File: config.mk
export PLATFORM = ihp-sg13g2
export DESIGN_NAME = serial_fifo_ctrl
export DESIGN_NICKNAME = d
export VERILOG_FILES = /design/src/rtl/serial_fifo_ctrl_pkg.sv /design/src/rtl/serial_fifo_ctrl_sync_fifo.sv /design/src/rtl/serial_fifo_ctrl.sv
export SDC_FILE = /design/constraint.sdc
export NUM_CORES = 1
export LEC_CHECK = 0
export BUFFER_PORTS_ARGS = -buffer_cell sg13g2_buf_4
export CAP_MARGIN = 20
export CORE_UTILIZATION = 54
export DETAILED_ROUTE_END_ITERATION = 10
export GPL_TIMING_DRIVEN = 0
export PLACE_DENSITY = 0.89
export SYNTH_ARGS = -nofsm -noshare
export SYNTH_HDL_FRONTEND = slang
export SYNTH_SLANG_ARGS = --single-unit
export TNS_END_PERCENT = 10
File: constraint.sdc
create_clock -name clk -period 1.2 [get_ports clk]
set_input_delay 0.12 -clock clk [delete_from_list [all_inputs] [get_ports clk]]
set_output_delay 0.12 -clock clk [all_outputs]
set_load 0.005 [all_outputs]
File: src/rtl/serial_fifo_ctrl_pkg.sv
// Shared register-map codes, bit positions and TX FSM states for serial_fifo_ctrl.
// Latency: n/a (constants, types and one pure helper function).
// Backpressure: n/a.
package serial_fifo_ctrl_pkg;

  // Register select codes (addr[3:2])
  localparam logic [1:0] REG_DATA    = 2'd0;
  localparam logic [1:0] REG_STATUS  = 2'd1;
  localparam logic [1:0] REG_CONTROL = 2'd2;
  localparam logic [1:0] REG_COUNT   = 2'd3;

  // STATUS bit positions
  localparam int ST_TX_READY = 0;
  localparam int ST_RX_AVAIL = 1;
  localparam int ST_RX_OVR   = 2;
  localparam int ST_TX_OVF   = 3;
  localparam int ST_TX_IDLE  = 4;

  // CONTROL bit positions
  localparam int CT_RX_INT_EN  = 0;
  localparam int CT_TX_INT_EN  = 1;
  localparam int CT_RX_FLUSH   = 2;
  localparam int CT_TX_FLUSH   = 3;
  localparam int CT_THRESH_LSB = 8;

  typedef enum logic [1:0] {
    TX_IDLE      = 2'd0,
    TX_LAUNCH    = 2'd1,
    TX_WAIT_BUSY = 2'd2,
    TX_WAIT_DONE = 2'd3
  } tx_state_e;

  // A threshold of zero would make the RX interrupt permanently asserted; treat it as one.
  function automatic logic [7:0] eff_thresh(input logic [7:0] t);
    return (t == 8'd0) ? 8'd1 : t;
  endfunction

endpackage

File: src/rtl/serial_fifo_ctrl_sync_fifo.sv
// Synchronous FIFO with push/pop/flush, occupancy count and combinational head.
// Latency: push visible at head/count one edge later; head is combinational from read pointer.
// Backpressure: push on full accepted only when a real pop happens the same edge; pop on empty ignored; flush wins.
//
// Ports:
//   clk, rst          clock, asynchronous active-high reset
//   push_i, data_i    write request and data
//   pop_i             read request (head_o is the value being popped)
//   flush_i           empty the FIFO this edge, discarding concurrent push/pop
//   head_o            oldest entry (undefined while empty)
//   count_o           occupancy, 0..DEPTH
//   full_o, empty_o   status
module serial_fifo_ctrl_sync_fifo #(
  parameter int WIDTH = 8,
  parameter int DEPTH = 16,
  localparam int AW = $clog2(DEPTH),
  localparam int CW = AW + 1
) (
  input  logic             clk,
  input  logic             rst,
  input  logic             push_i,
  input  logic [WIDTH-1:0] data_i,
  input  logic             pop_i,
  input  logic             flush_i,
  output logic [WIDTH-1:0] head_o,
  output logic [CW-1:0]    count_o,
  output logic             full_o,
  output logic             empty_o
);

  logic [WIDTH-1:0] mem_q [DEPTH];
  logic [AW-1:0]    wptr_q;
  logic [AW-1:0]    rptr_q;
  logic [CW-1:0]    count_q;
  logic             pop_ok;
  logic             push_ok;

  assign empty_o = (count_q == '0);
  assign full_o  = (count_q == CW'(DEPTH));
  assign count_o = count_q;
  assign head_o  = mem_q[rptr_q];

  // A pop frees a slot this edge, so a push onto a full FIFO can still land.
  assign pop_ok  = pop_i & ~empty_o;
  assign push_ok = push_i & (~full_o | pop_ok);

  always_ff @(posedge clk or posedge rst) begin
    if (rst) begin
      wptr_q  <= '0;
      rptr_q  <= '0;
      count_q <= '0;
    end else if (flush_i) begin
      wptr_q  <= '0;
      rptr_q  <= '0;
      count_q <= '0;
    end else begin
      if (push_ok) wptr_q <= wptr_q + AW'(1);
      if (pop_ok)  rptr_q <= rptr_q + AW'(1);
      if (push_ok && !pop_ok)      count_q <= count_q + CW'(1);
      else if (!push_ok && pop_ok) count_q <= count_q - CW'(1);
    end
  end

  // Storage carries no reset; pointers and count define what is valid.
  always_ff @(posedge clk) begin
    if (push_ok && !flush_i) mem_q[wptr_q] <= data_i;
  end

endmodule

File: src/rtl/serial_fifo_ctrl.sv
// Serial (COM) controller: CPU register map over RX/TX FIFOs, sticky errors, RX threshold interrupt, TX launch FSM.
// Latency: register reads combinational; side effects at edge; int_o registered (1 cycle); launch 1 cycle after TX data present.
// Backpressure: RX full drops bytes (rxOvr), TX full drops CPU writes (txOvf); FSM waits for txdBusy_i low before launching.
//
// Ports:
//   clk, rst                               clock (clk25), asynchronous active-high reset
//   enable_i, readEnable_i, regSel_i       CPU access strobe, direction, register select
//   dataSave_i / dataLoad_o                CPU write data / read data (combinational)
//   int_o                                  registered interrupt request
//   rxdReady_i, rxdData_i                  byte from async_receiver
//   txdBusy_i, txdStart_o, txdData_o       handshake and byte to async_transmitter
module serial_fifo_ctrl #(
  parameter int FIFO_DEPTH = 16
) (
  input  logic        clk,
  input  logic        rst,
  input  logic        enable_i,
  input  logic        readEnable_i,
  input  logic [1:0]  regSel_i,
  input  logic [31:0] dataSave_i,
  output logic [31:0] dataLoad_o,
  output logic        int_o,
  input  logic        rxdReady_i,
  input  logic [7:0]  rxdData_i,
  input  logic        txdBusy_i,
  output logic        txdStart_o,
  output logic [7:0]  txdData_o
);

  import serial_fifo_ctrl_pkg::*;

  localparam int CNT_W = $clog2(FIFO_DEPTH) + 1;

  logic             rd_acc, wr_acc;
  logic             data_rd, data_wr, status_wr, control_wr;
  logic             rx_flush, tx_flush;
  logic [7:0]       rx_head, tx_head;
  logic [CNT_W-1:0] rx_count, tx_count;
  logic             rx_full, rx_empty, tx_full, tx_empty;
  logic             tx_launch, tx_idle;
  logic             rx_ovr_set, tx_ovf_set;
  logic             int_d;
  logic             unused_hi;

  logic             rx_int_en_q, tx_int_en_q;
  logic [7:0]       rx_thresh_q;
  logic             rx_ovr_q, tx_ovf_q;
  logic             int_q;
  tx_state_e        state_q;
  logic             txd_start_q;
  logic [7:0]       txd_data_q;

  assign unused_hi = ^dataSave_i[31:16];

  assign rd_acc     = enable_i & readEnable_i;
  assign wr_acc     = enable_i & ~readEnable_i;
  assign data_rd    = rd_acc & (regSel_i == REG_DATA);
  assign data_wr    = wr_acc & (regSel_i == REG_DATA);
  assign status_wr  = wr_acc & (regSel_i == REG_STATUS);
  assign control_wr = wr_acc & (regSel_i == REG_CONTROL);
  assign rx_flush   = control_wr & dataSave_i[CT_RX_FLUSH];
  assign tx_flush   = control_wr & dataSave_i[CT_TX_FLUSH];

  serial_fifo_ctrl_sync_fifo #(.WIDTH(8), .DEPTH(FIFO_DEPTH)) u_rx_fifo (
    .clk     (clk),
    .rst     (rst),
    .push_i  (rxdReady_i),
    .data_i  (rxdData_i),
    .pop_i   (data_rd),
    .flush_i (rx_flush),
    .head_o  (rx_head),
    .count_o (rx_count),
    .full_o  (rx_full),
    .empty_o (rx_empty)
  );

  serial_fifo_ctrl_sync_fifo #(.WIDTH(8), .DEPTH(FIFO_DEPTH)) u_tx_fifo (
    .clk     (clk),
    .rst     (rst),
    .push_i  (data_wr),
    .data_i  (dataSave_i[7:0]),
    .pop_i   (tx_launch),
    .flush_i (tx_flush),
    .head_o  (tx_head),
    .count_o (tx_count),
    .full_o  (tx_full),
    .empty_o (tx_empty)
  );

  // No launch on a flush edge: the popped byte would belong to a FIFO being emptied.
  assign tx_launch = (state_q == TX_IDLE) & ~tx_empty & ~txdBusy_i & ~tx_flush;
  assign tx_idle   = tx_empty & (state_q == TX_IDLE) & ~txdBusy_i;

  // Full implies non-empty, so a DATA read on a full RX FIFO always frees the slot.
  assign rx_ovr_set = rxdReady_i & rx_full & ~data_rd & ~rx_flush;
  assign tx_ovf_set = data_wr & tx_full & ~tx_launch;

  assign int_d = (rx_int_en_q & (32'(rx_count) >= 32'(eff_thresh(rx_thresh_q))))
               | (tx_int_en_q & tx_idle)
               | rx_ovr_q;

  // Control register, sticky flags (set beats W1C on the same edge), interrupt.
  always_ff @(posedge clk or posedge rst) begin
    if (rst) begin
      rx_int_en_q <= 1'b1;
      tx_int_en_q <= 1'b0;
      rx_thresh_q <= 8'd1;
      rx_ovr_q    <= 1'b0;
      tx_ovf_q    <= 1'b0;
      int_q       <= 1'b0;
    end else begin
      if (control_wr) begin
        rx_int_en_q <= dataSave_i[CT_RX_INT_EN];
        tx_int_en_q <= dataSave_i[CT_TX_INT_EN];
        rx_thresh_q <= dataSave_i[CT_THRESH_LSB +: 8];
      end
      if (rx_ovr_set)                                rx_ovr_q <= 1'b1;
      else if (status_wr && dataSave_i[ST_RX_OVR])   rx_ovr_q <= 1'b0;
      if (tx_ovf_set)                                tx_ovf_q <= 1'b1;
      else if (status_wr && dataSave_i[ST_TX_OVF])   tx_ovf_q <= 1'b0;
      int_q <= int_d;
    end
  end

  // TX launch FSM: the start pulse is the LAUNCH state itself, so one pulse per frame.
  always_ff @(posedge clk or posedge rst) begin
    if (rst) begin
      state_q     <= TX_IDLE;
      txd_start_q <= 1'b0;
      txd_data_q  <= 8'h00;
    end else begin
      txd_start_q <= 1'b0;
      case (state_q)
        TX_IDLE: begin
          if (tx_launch) begin
            state_q     <= TX_LAUNCH;
            txd_start_q <= 1'b1;
            txd_data_q  <= tx_head;
          end
        end
        TX_LAUNCH:    state_q <= TX_WAIT_BUSY;
        TX_WAIT_BUSY: if (txdBusy_i)  state_q <= TX_WAIT_DONE;
        TX_WAIT_DONE: if (!txdBusy_i) state_q <= TX_IDLE;
        default:      state_q <= TX_IDLE;
      endcase
    end
  end

  always_comb begin
    dataLoad_o = '0;
    case (regSel_i)
      REG_DATA: begin
        if (!rx_empty) dataLoad_o[7:0] = rx_head;
      end
      REG_STATUS: begin
        dataLoad_o[ST_TX_READY] = ~tx_full;
        dataLoad_o[ST_RX_AVAIL] = ~rx_empty;
        dataLoad_o[ST_RX_OVR]   = rx_ovr_q;
        dataLoad_o[ST_TX_OVF]   = tx_ovf_q;
        dataLoad_o[ST_TX_IDLE]  = tx_idle;
      end
      REG_CONTROL: begin
        dataLoad_o[CT_RX_INT_EN]            = rx_int_en_q;
        dataLoad_o[CT_TX_INT_EN]            = tx_int_en_q;
        dataLoad_o[CT_THRESH_LSB +: 8]      = rx_thresh_q;
      end
      REG_COUNT: begin
        dataLoad_o[CNT_W-1:0]   = tx_count;
        dataLoad_o[16 +: CNT_W] = rx_count;
      end
      default: dataLoad_o = '0;
    endcase
  end

  assign int_o      = int_q;
  assign txdStart_o = txd_start_q;
  assign txdData_o  = txd_data_q;

endmodule
==> results of run 1 <==
per-stage QoR:
step	cell area [um2]	total power [mW]	setup WS, ns	cells	hold slack [ns]
final	34800	40.7	-0.527	1645	0.0316
after global routing	34800	41.7	-0.611	1645	0.0134
after CTS	34300	39.2	-0.476	1631	0.00461
after detailed placement	30500	29.0	-1.06	1551	0.277
after global placement	30000	28.4	-0.502	1481	0.274
after floorplan	29300	26.4	-0.0111	1436	0.192
cells by family after synthesis:
| kind of cell | count (synthesis) |
|---|---|
| AO/OA/AOI/OAI | 85 |
| XOR/XNOR | 15 |
| buffers and inverters | 161 |
| flip-flops | 306 |
| multiplexers | 356 |
| other | 2 |
| AND/OR/NAND/NOR | 246 |
flip-flops by register name, indices dropped and copies added, names as in the netlist, 5 cells and up:
signal,count
u_tx_fifo.count_o,5
txdData_o,8
rx_thresh_q,8
u_tx_fifo.mem_q,128
u_rx_fifo.mem_q,128
u_rx_fifo.count_o,5
worst max-delay path by stage:
stage / cells after the start / endpoint
after CTS: 7 / dataLoad_o[1]
after global routing: 9 / dataLoad_o[0]
after global placement: 7 / dataLoad_o[1]
final: 9 / dataLoad_o[0]
after floorplan: 8 / u_tx_fifo.mem_q[4][2]
after detailed placement: 10 / dataLoad_o[0]
metal layers:
| layer | vias to the layer above | global-route usage (%) | routed length [um] |
|---|---|---|---|
| Metal5 | - | 0 | 143 |
| Metal4 | 23 | 0.922 | 7310 |
| Metal3 | 856 | 16.3 | 25000 |
| Metal2 | 5595 | 31.3 | 34200 |
| Metal1 | 5150 | - | - |
area by class of cell:
type | count | area, um2
plain buffers | 132 | 1920
clock buffers | 50 | 2070
fillers | 1819 | 15300
inverters | 18 | 109
multi-input cells | 702 | 11100
flip-flops and latches | 306 | 15000
tie cells | 267 | 1940
repair buffers | 170 | 2640
critical path, cell delays in order (launching register included):
cell	delay, ns
sg13g2_dfrbpq_2	0.21
sg13g2_buf_8	0.09
sg13g2_buf_16	0.07
sg13g2_buf_8	0.07
sg13g2_buf_8	0.07
sg13g2_mux4_1	0.21
sg13g2_a21oi_2	0.06
sg13g2_mux2_1	0.14
sg13g2_o21ai_1	0.20
sg13g2_buf_4	0.16
power by group:
group | internal (mW) | total [mW] | switching (mW)
clock | 5.50 | 8.64 | 3.14
combinational | 7.26 | 12.1 | 4.85
sequential | 18.5 | 20.0 | 1.49
repair_timing:
| item | 4_1_cts | 5_1_grt |
|---|---|---|
| resized for setup | 232 | 62 |
| setup buffers | 32 | 16 |
| endpoints found under the hold margin | 8 | 1 |
| hold buffers | 8 | 1 |
| pin swaps | 29 | 19 |
| endpoints found under the setup margin | 307 | 307 |
cell usage in the layout (no fill, tap or decap), drive strengths merged, types with 8 or more instances in the layout:
cell type    synthesis  layout
nor3                19      19
a21oi               33      33
and2                22      22
buf                143     343
nor2                51      51
nand2b              21      21
dfrbpq             306     306
nand4               11      11
tiehi                1     256
xnor2               10      10
nor4                 8       8
o21ai               33      33
a22oi               10      10
tielo                1      11
mux2               297     297
dlygate4sd3          0       9
nand3               23      23
inv                 18      18
nand2               52      52
mux4                59      59
nor2b               12      12
or2                  8       8
==> results by group, run 1 <==
Run status
  – Result of the run: finished, violations left
  – Violated checks: negative setup slack

Synthesis
  – Number of synthesis warnings: 1
  – Post-synthesis cell type with the largest combined area: sg13g2_dfrbpq_1
  – Portion of synthesized cell area occupied by the leading cell type: 54.8%
  – Synthesized instance count: approximately 1200
  – Fraction of the yosys area taken by sequential cells: 54.8%
  – Dominant combinational cell family by area after synthesis: multiplexers
  – Simple-Gate Fraction of Synth Area: around 8%
  – Most common library cells after synthesis: sg13g2_dfrbpq_1, sg13g2_mux2_1, sg13g2_buf_1
  – Synthesized area per cell: around 23 um2
  – Complex-gate fraction of the synthesized area: 3.04%
  – Dominant cells by area after synthesis: sg13g2_dfrbpq_1, sg13g2_mux2_1, sg13g2_mux4_1
  – Multiplexer fraction of the synthesized cell area: between 20% and 30%
  – XOR/XNOR share of the synthesized area: 0.796%
  – Top-count cell post-synth: sg13g2_dfrbpq_1
  – Dominant synthesized flop cell: sg13g2_dfrbpq_1
  – Synth Register Bits: 306
  – Distinct cells, synth: 37
  – Netlist area before placement: about 27000 um2

Hold path
  – Hold Path Origin: txdBusy_i
  – Endpoint with the worst hold slack: state_q[1]
  – Number of stages on the worst hold path: 3
  – Hold crit path type: in -> reg

Route
  – Detailed Routing Iterations Pass 1: 5
  – Post-DR vias/cell: just over 7
  – Number of remaining DRC errors: 0
  – Count of antenna-violating nets left after detailed routing: 0
  – Total wire length: between 60 and 70 mm
  – Number of design-rule violations left by the first detailed-router iteration: 973
  – DR vias: 11600
  – Detail-routed net length per standard cell: approximately 41 um

Critical path
  – Reg2reg end: u_rx_fifo.mem_q[7][7]
  – Cells on worst reg2reg path: 12
  – Arrival time reported for the critical path endpoint: approximately 1.6 ns
  – Kind of end point of the critical path: output pin
  – Launch point of the worst reg-to-reg path: u_rx_fifo.count_o[1]
  – CP startpoint kind: register
  – WS Path Type: reg -> out
  – WP data required: 1.08 ns
  – Maximum fanout count along the critical path: 4
  – Worst reg-to-reg setup slack: -0.27 ns
  – Startpoint of the most critical setup path: u_rx_fifo.rptr_q[2]

Floorplan
  – Core Region: roughly 50000 um2
  – Number of top-level design ports: 90
  – Initial standard-cell utilization of the core: ~55%
  – DIE AREA: a little under 70000 um2
  – Standard-cell rows: 59
  – Die extent in y: ~260 um
  – Tap cell instance count: 0
  – Die Span X: about 260 um

STA
  – Max-slew violations: 0
  – Highest clock rate: a little under 0.6 GHz
  – Period utilisation layout: 144%
  – RSZ-0062 raised after global routing: true
  – Final hold violations: 0
  – Setup TNS: -43.36 ns
  – Fin Clk Skew: around 0.011 ns
  – Pins over their fanout limit: 0
  – Headroom to the max-slew limit: approximately four fifths
  – Slew of the pin with the lowest slew margin: approximately 0.46 ns
  – Worst-case setup margin in the final layout: -0.527 ns
  – Shortest period the worst path allows: ~1.7 ns
  – Number of endpoints failing setup at the final stage: approximately 290

Clocking
  – Clock Tree Root: sg13g2_buf_8
  – Clock edge transition at the registers on the reported setup and hold paths: 0.03 ns
  – H-Tree Level Count: 3
  – Clock tree from TritonCTS: done
  – Max clock buf depth: 3
  – Clock sinks: a little over 300
  – Insertion delay to the later sink of the worst-skew pair: roughly 0.31 ns
  – CTS buffer count: 48

Global route
  – Total congestion overflow: 0
  – Initial antenna violation count: 0
  – Global routing usage summed across all routing layers: 11.7%
  – Number of global-route vias before repair: about 11000
  – Pin count of the biggest net entering global routing: 9
  – Wire length of the first global-routing pass: just over 90 mm

Finish
  – Fraction of layout instances using a drive strength above 1: ~18%
  – Final-stage net count: approximately 1700
  – Layout-stage area growth over the synthesis result: 27.4%
  – Count of antenna diodes in the layout: 0
  – Post-layout utilization of the core: between 60% and 70%

Placed design
  – Placer Congestion: 0.495
  – Final HPWL from detailed placement: 38.2 mm
  – Input/output buffers: between 40 and 50

Pwr
  – Peak VDD IR: between 10 and 15 mV
  – Leakage component of the power: 1310 nW
  – PwrDens: roughly 1200 nW/um2

Flow run
  – # Max-Cap Violations: 0
(Power assumes the default switching activity.)
==> run 2, diff against run 1 <==
--- a/config.mk
+++ b/config.mk
@@ -11,6 +11,8 @@
 export DETAILED_ROUTE_END_ITERATION = 10
 export GPL_TIMING_DRIVEN = 0
 export PLACE_DENSITY = 0.89
+export REMOVE_ABC_BUFFERS = 1
+export SKIP_LAST_GASP = 1
 export SYNTH_ARGS = -nofsm -noshare
 export SYNTH_HDL_FRONTEND = slang
 export SYNTH_SLANG_ARGS = --single-unit
==> results by group, run 2 (synthesis gave the netlist of run 1 again) <==
Pwr
  – Clock Power Share: a little over a fifth
  – Leakage component of the power: about 1300 nW
  – Peak VDD IR: about 16 mV
  – Part of the power in registers: roughly half
  – Total Power Consumption: 38.9 mW
  – Proportion of total power due to net switching: 22.3%
  – PwrDens: between 1000 and 1500 nW/um2
  – Portion of total power attributed to combinational logic: a little over a quarter
  – Internal power: 30.2 mW
  – Sw power: 8.69 mW

STA
  – Period utilisation layout: 143%
  – Slew of the pin with the lowest slew margin: between 0.4 and 0.5 ns
  – Number of endpoints failing setup at the final stage: around 290
  – Fin Clk Skew: between 0.02 and 0.025 ns
  – Pins over their fanout limit: 0
  – Final hold violations: 0
  – Worst-case setup margin in the final layout: -0.520 ns
  – Highest clock rate: roughly 0.58 GHz
  – Shortest period the worst path allows: about 1.7 ns
  – Headroom to the max-slew limit: about four fifths
  – Max-slew violations: 0
  – Hold slack final: ~0.027 ns
  – RSZ-0062 raised after global routing: true

Global route
  – Total congestion overflow: 0
  – Pin count of the biggest net entering global routing: 9
  – Number of global-route vias before repair: ~11000
  – Initial antenna violation count: 0
  – Global routing usage summed across all routing layers: between 10% and 20%
  – Wire length of the first global-routing pass: between 80 and 90 mm

Floorplan
  – Standard-cell rows: about 60
  – Number of top-level design ports: 90
  – DIE AREA: between 60000 and 70000 um2
  – Initial standard-cell utilization of the core: a little over half
  – Tap cell instance count: 0
  – Core Region: roughly 50000 um2
  – Die extent in y: between 200 and 300 um
  – Die Span X: between 200 and 300 um

Clocking
  – Clock edge transition at the registers on the reported setup and hold paths: 0.03 ns
  – CTS buffer count: 48
  – Insertion delay to the later sink of the worst-skew pair: about 0.32 ns
  – Clock sinks: slightly above 300
  – Clock tree from TritonCTS: done
  – H-Tree Level Count: 3
  – Max clock buf depth: 3
  – Clock Tree Root: sg13g2_buf_8

Route
  – Post-DR vias/cell: 6.62
  – DR vias: about 11000
  – Number of remaining DRC errors: 0
  – Detail-routed net length per standard cell: around 35 um
  – Count of antenna-violating nets left after detailed routing: 0
  – Number of design-rule violations left by the first detailed-router iteration: between 700 and 800
  – Detailed Routing Iterations Pass 1: 5
  – Total wire length: 58.1 mm

Hold path
  – Hold crit path type: in -> reg

Critical path
  – Delay of the slowest critical-path stage: 0.36 ns
  – Buffer and inverter count on the worst path: 2
  – WP data required: around 1.1 ns
  – Kind of end point of the critical path: output pin
  – WS Path Type: reg -> out
  – Kind of cell with the highest combined delay on the critical path: compound AO/OA/AOI/OAI gates
  – Arrival time reported for the critical path endpoint: between 1.5 and 2 ns
  – CP startpoint kind: register
  – Maximum fanout count along the critical path: 5
  – Critical-path cell with the highest stage delay: sg13g2_a221oi_1
  – Cells traversed along the worst timing path: buf_8, mux4_1, nand2_2, nand3_1, o21ai_1, a221oi_1, buf_4

Finish
  – Post-route design area: about 34000 um2
  – Fraction of layout instances using a drive strength above 1: between 10% and 20%
  – Post-layout utilization of the core: between 60% and 70%
  – Final-stage net count: 1692
  – Largest registers ranked by flip-flop count: u_rx_fifo.mem_q (128), u_tx_fifo.mem_q (128)
  – Count of antenna diodes in the layout: 0
  – Count of fill cells added during filler insertion: roughly 1900
  – Layout-stage area growth over the synthesis result: 24.2%
  – Final cell count without fillers: ~1600
  – Total area of sequential cells: between 15000 and 20000 um2
  – Area occupied by multi-input gates: ~11000 um2
  – Leading cell types in the layout, fill and taps excluded: sg13g2_mux2_1, sg13g2_dfrbpq_1, sg13g2_tiehi

Placed design
  – Placer Congestion: about 0.5
  – Placed cell count: 1463
  – Final HPWL from detailed placement: between 30 and 40 mm
  – Input/output buffers: 62
  – Post-place instance area: around 30000 um2

Flow run
  – # Max-Cap Violations: 0

Run status
  – Result of the run: finished, violations left
  – Violated checks: negative setup slack
## run 2: cell count changes in the layout (fill, tap and decap cells not counted), moves of 2 or more
cell / previous run / this run
sg13g2_buf_4: 55 / 75
sg13g2_dlygate4sd3_1: 9 / 13
sg13g2_nor3_1: 8 / 10
sg13g2_dfrbpq_2: 11 / 9
sg13g2_nand2_2: 21 / 24
sg13g2_buf_16: 59 / 45
sg13g2_buf_1: 116 / 141
sg13g2_nor3_2: 11 / 9
sg13g2_buf_2: 34 / 28
sg13g2_dfrbpq_1: 295 / 297
sg13g2_nand2_1: 31 / 28
sg13g2_buf_8: 79 / 49
## run 2: path summary, 6_finish.rpt
kind / cells after the start / to / start / slack [ns]
worst max-delay path: 7 / dataLoad_o[1] / u_rx_fifo.rptr_q[1] / -0.52
worst min-delay path: 2 / state_q[0] / txdBusy_i / 0.03
worst max register to register: 10 / u_tx_fifo.mem_q[7][1] / u_tx_fifo.count_o[0] / -0.51
worst min register to register: 2 / txdData_o[7] / txdData_o[7] / 0.30
max in group asynchronous: 6 / u_rx_fifo.rptr_q[2] / rst / 0.22
min in group asynchronous: 4 / txdStart_o / rst / 0.42
## run 2: repair_timing
action                     in CTS  in global routing
setup buffers                  77                 47
hold endpoints to repair       10                  3
resized for setup              93                 61
hold buffers                   10                  3
pin swaps                      44                 15
setup endpoints to repair     295                302
## run 2: final cells by class
type / instances / area share [%]
sequential: 306 / 44.2
timing repair buffer: 301 / 10.9
clock buffer: 50 / 6.10
multi-input combinational: 702 / 32.8
tie: 267 / 5.71
inverter: 18 / 0.315
## run 2: stage by stage
stage	setup WS, ns	TNS (ns)
3_3_place_gp	-1.18	-244.43
2_1_floorplan	-0.536	-59.07
4_1_cts	-0.444	-59.96
5_1_grt	-0.599	-95.00
6_report	-0.520	-75.69
3_5_place_dp	-1.51	-274.52
## run 2: routing by layer
layer | GRT usage (%) | wire, um
Metal5 | 0 | 51
Metal4 | 0.706 | 4680
Metal3 | 14.4 | 21800
Metal2 | 29.0 | 31500
## run 2: power by group through the flow
stage	Sequential [mW]	Clock (mW)	Combinational (mW)
floorplan	20.1	0	6.13
global placement	20.8	0	7.52
detailed placement	19.9	0	8.73
CTS	19.8	8.46	9.52
global route	20.2	8.87	11.0
finish	19.9	8.52	10.5
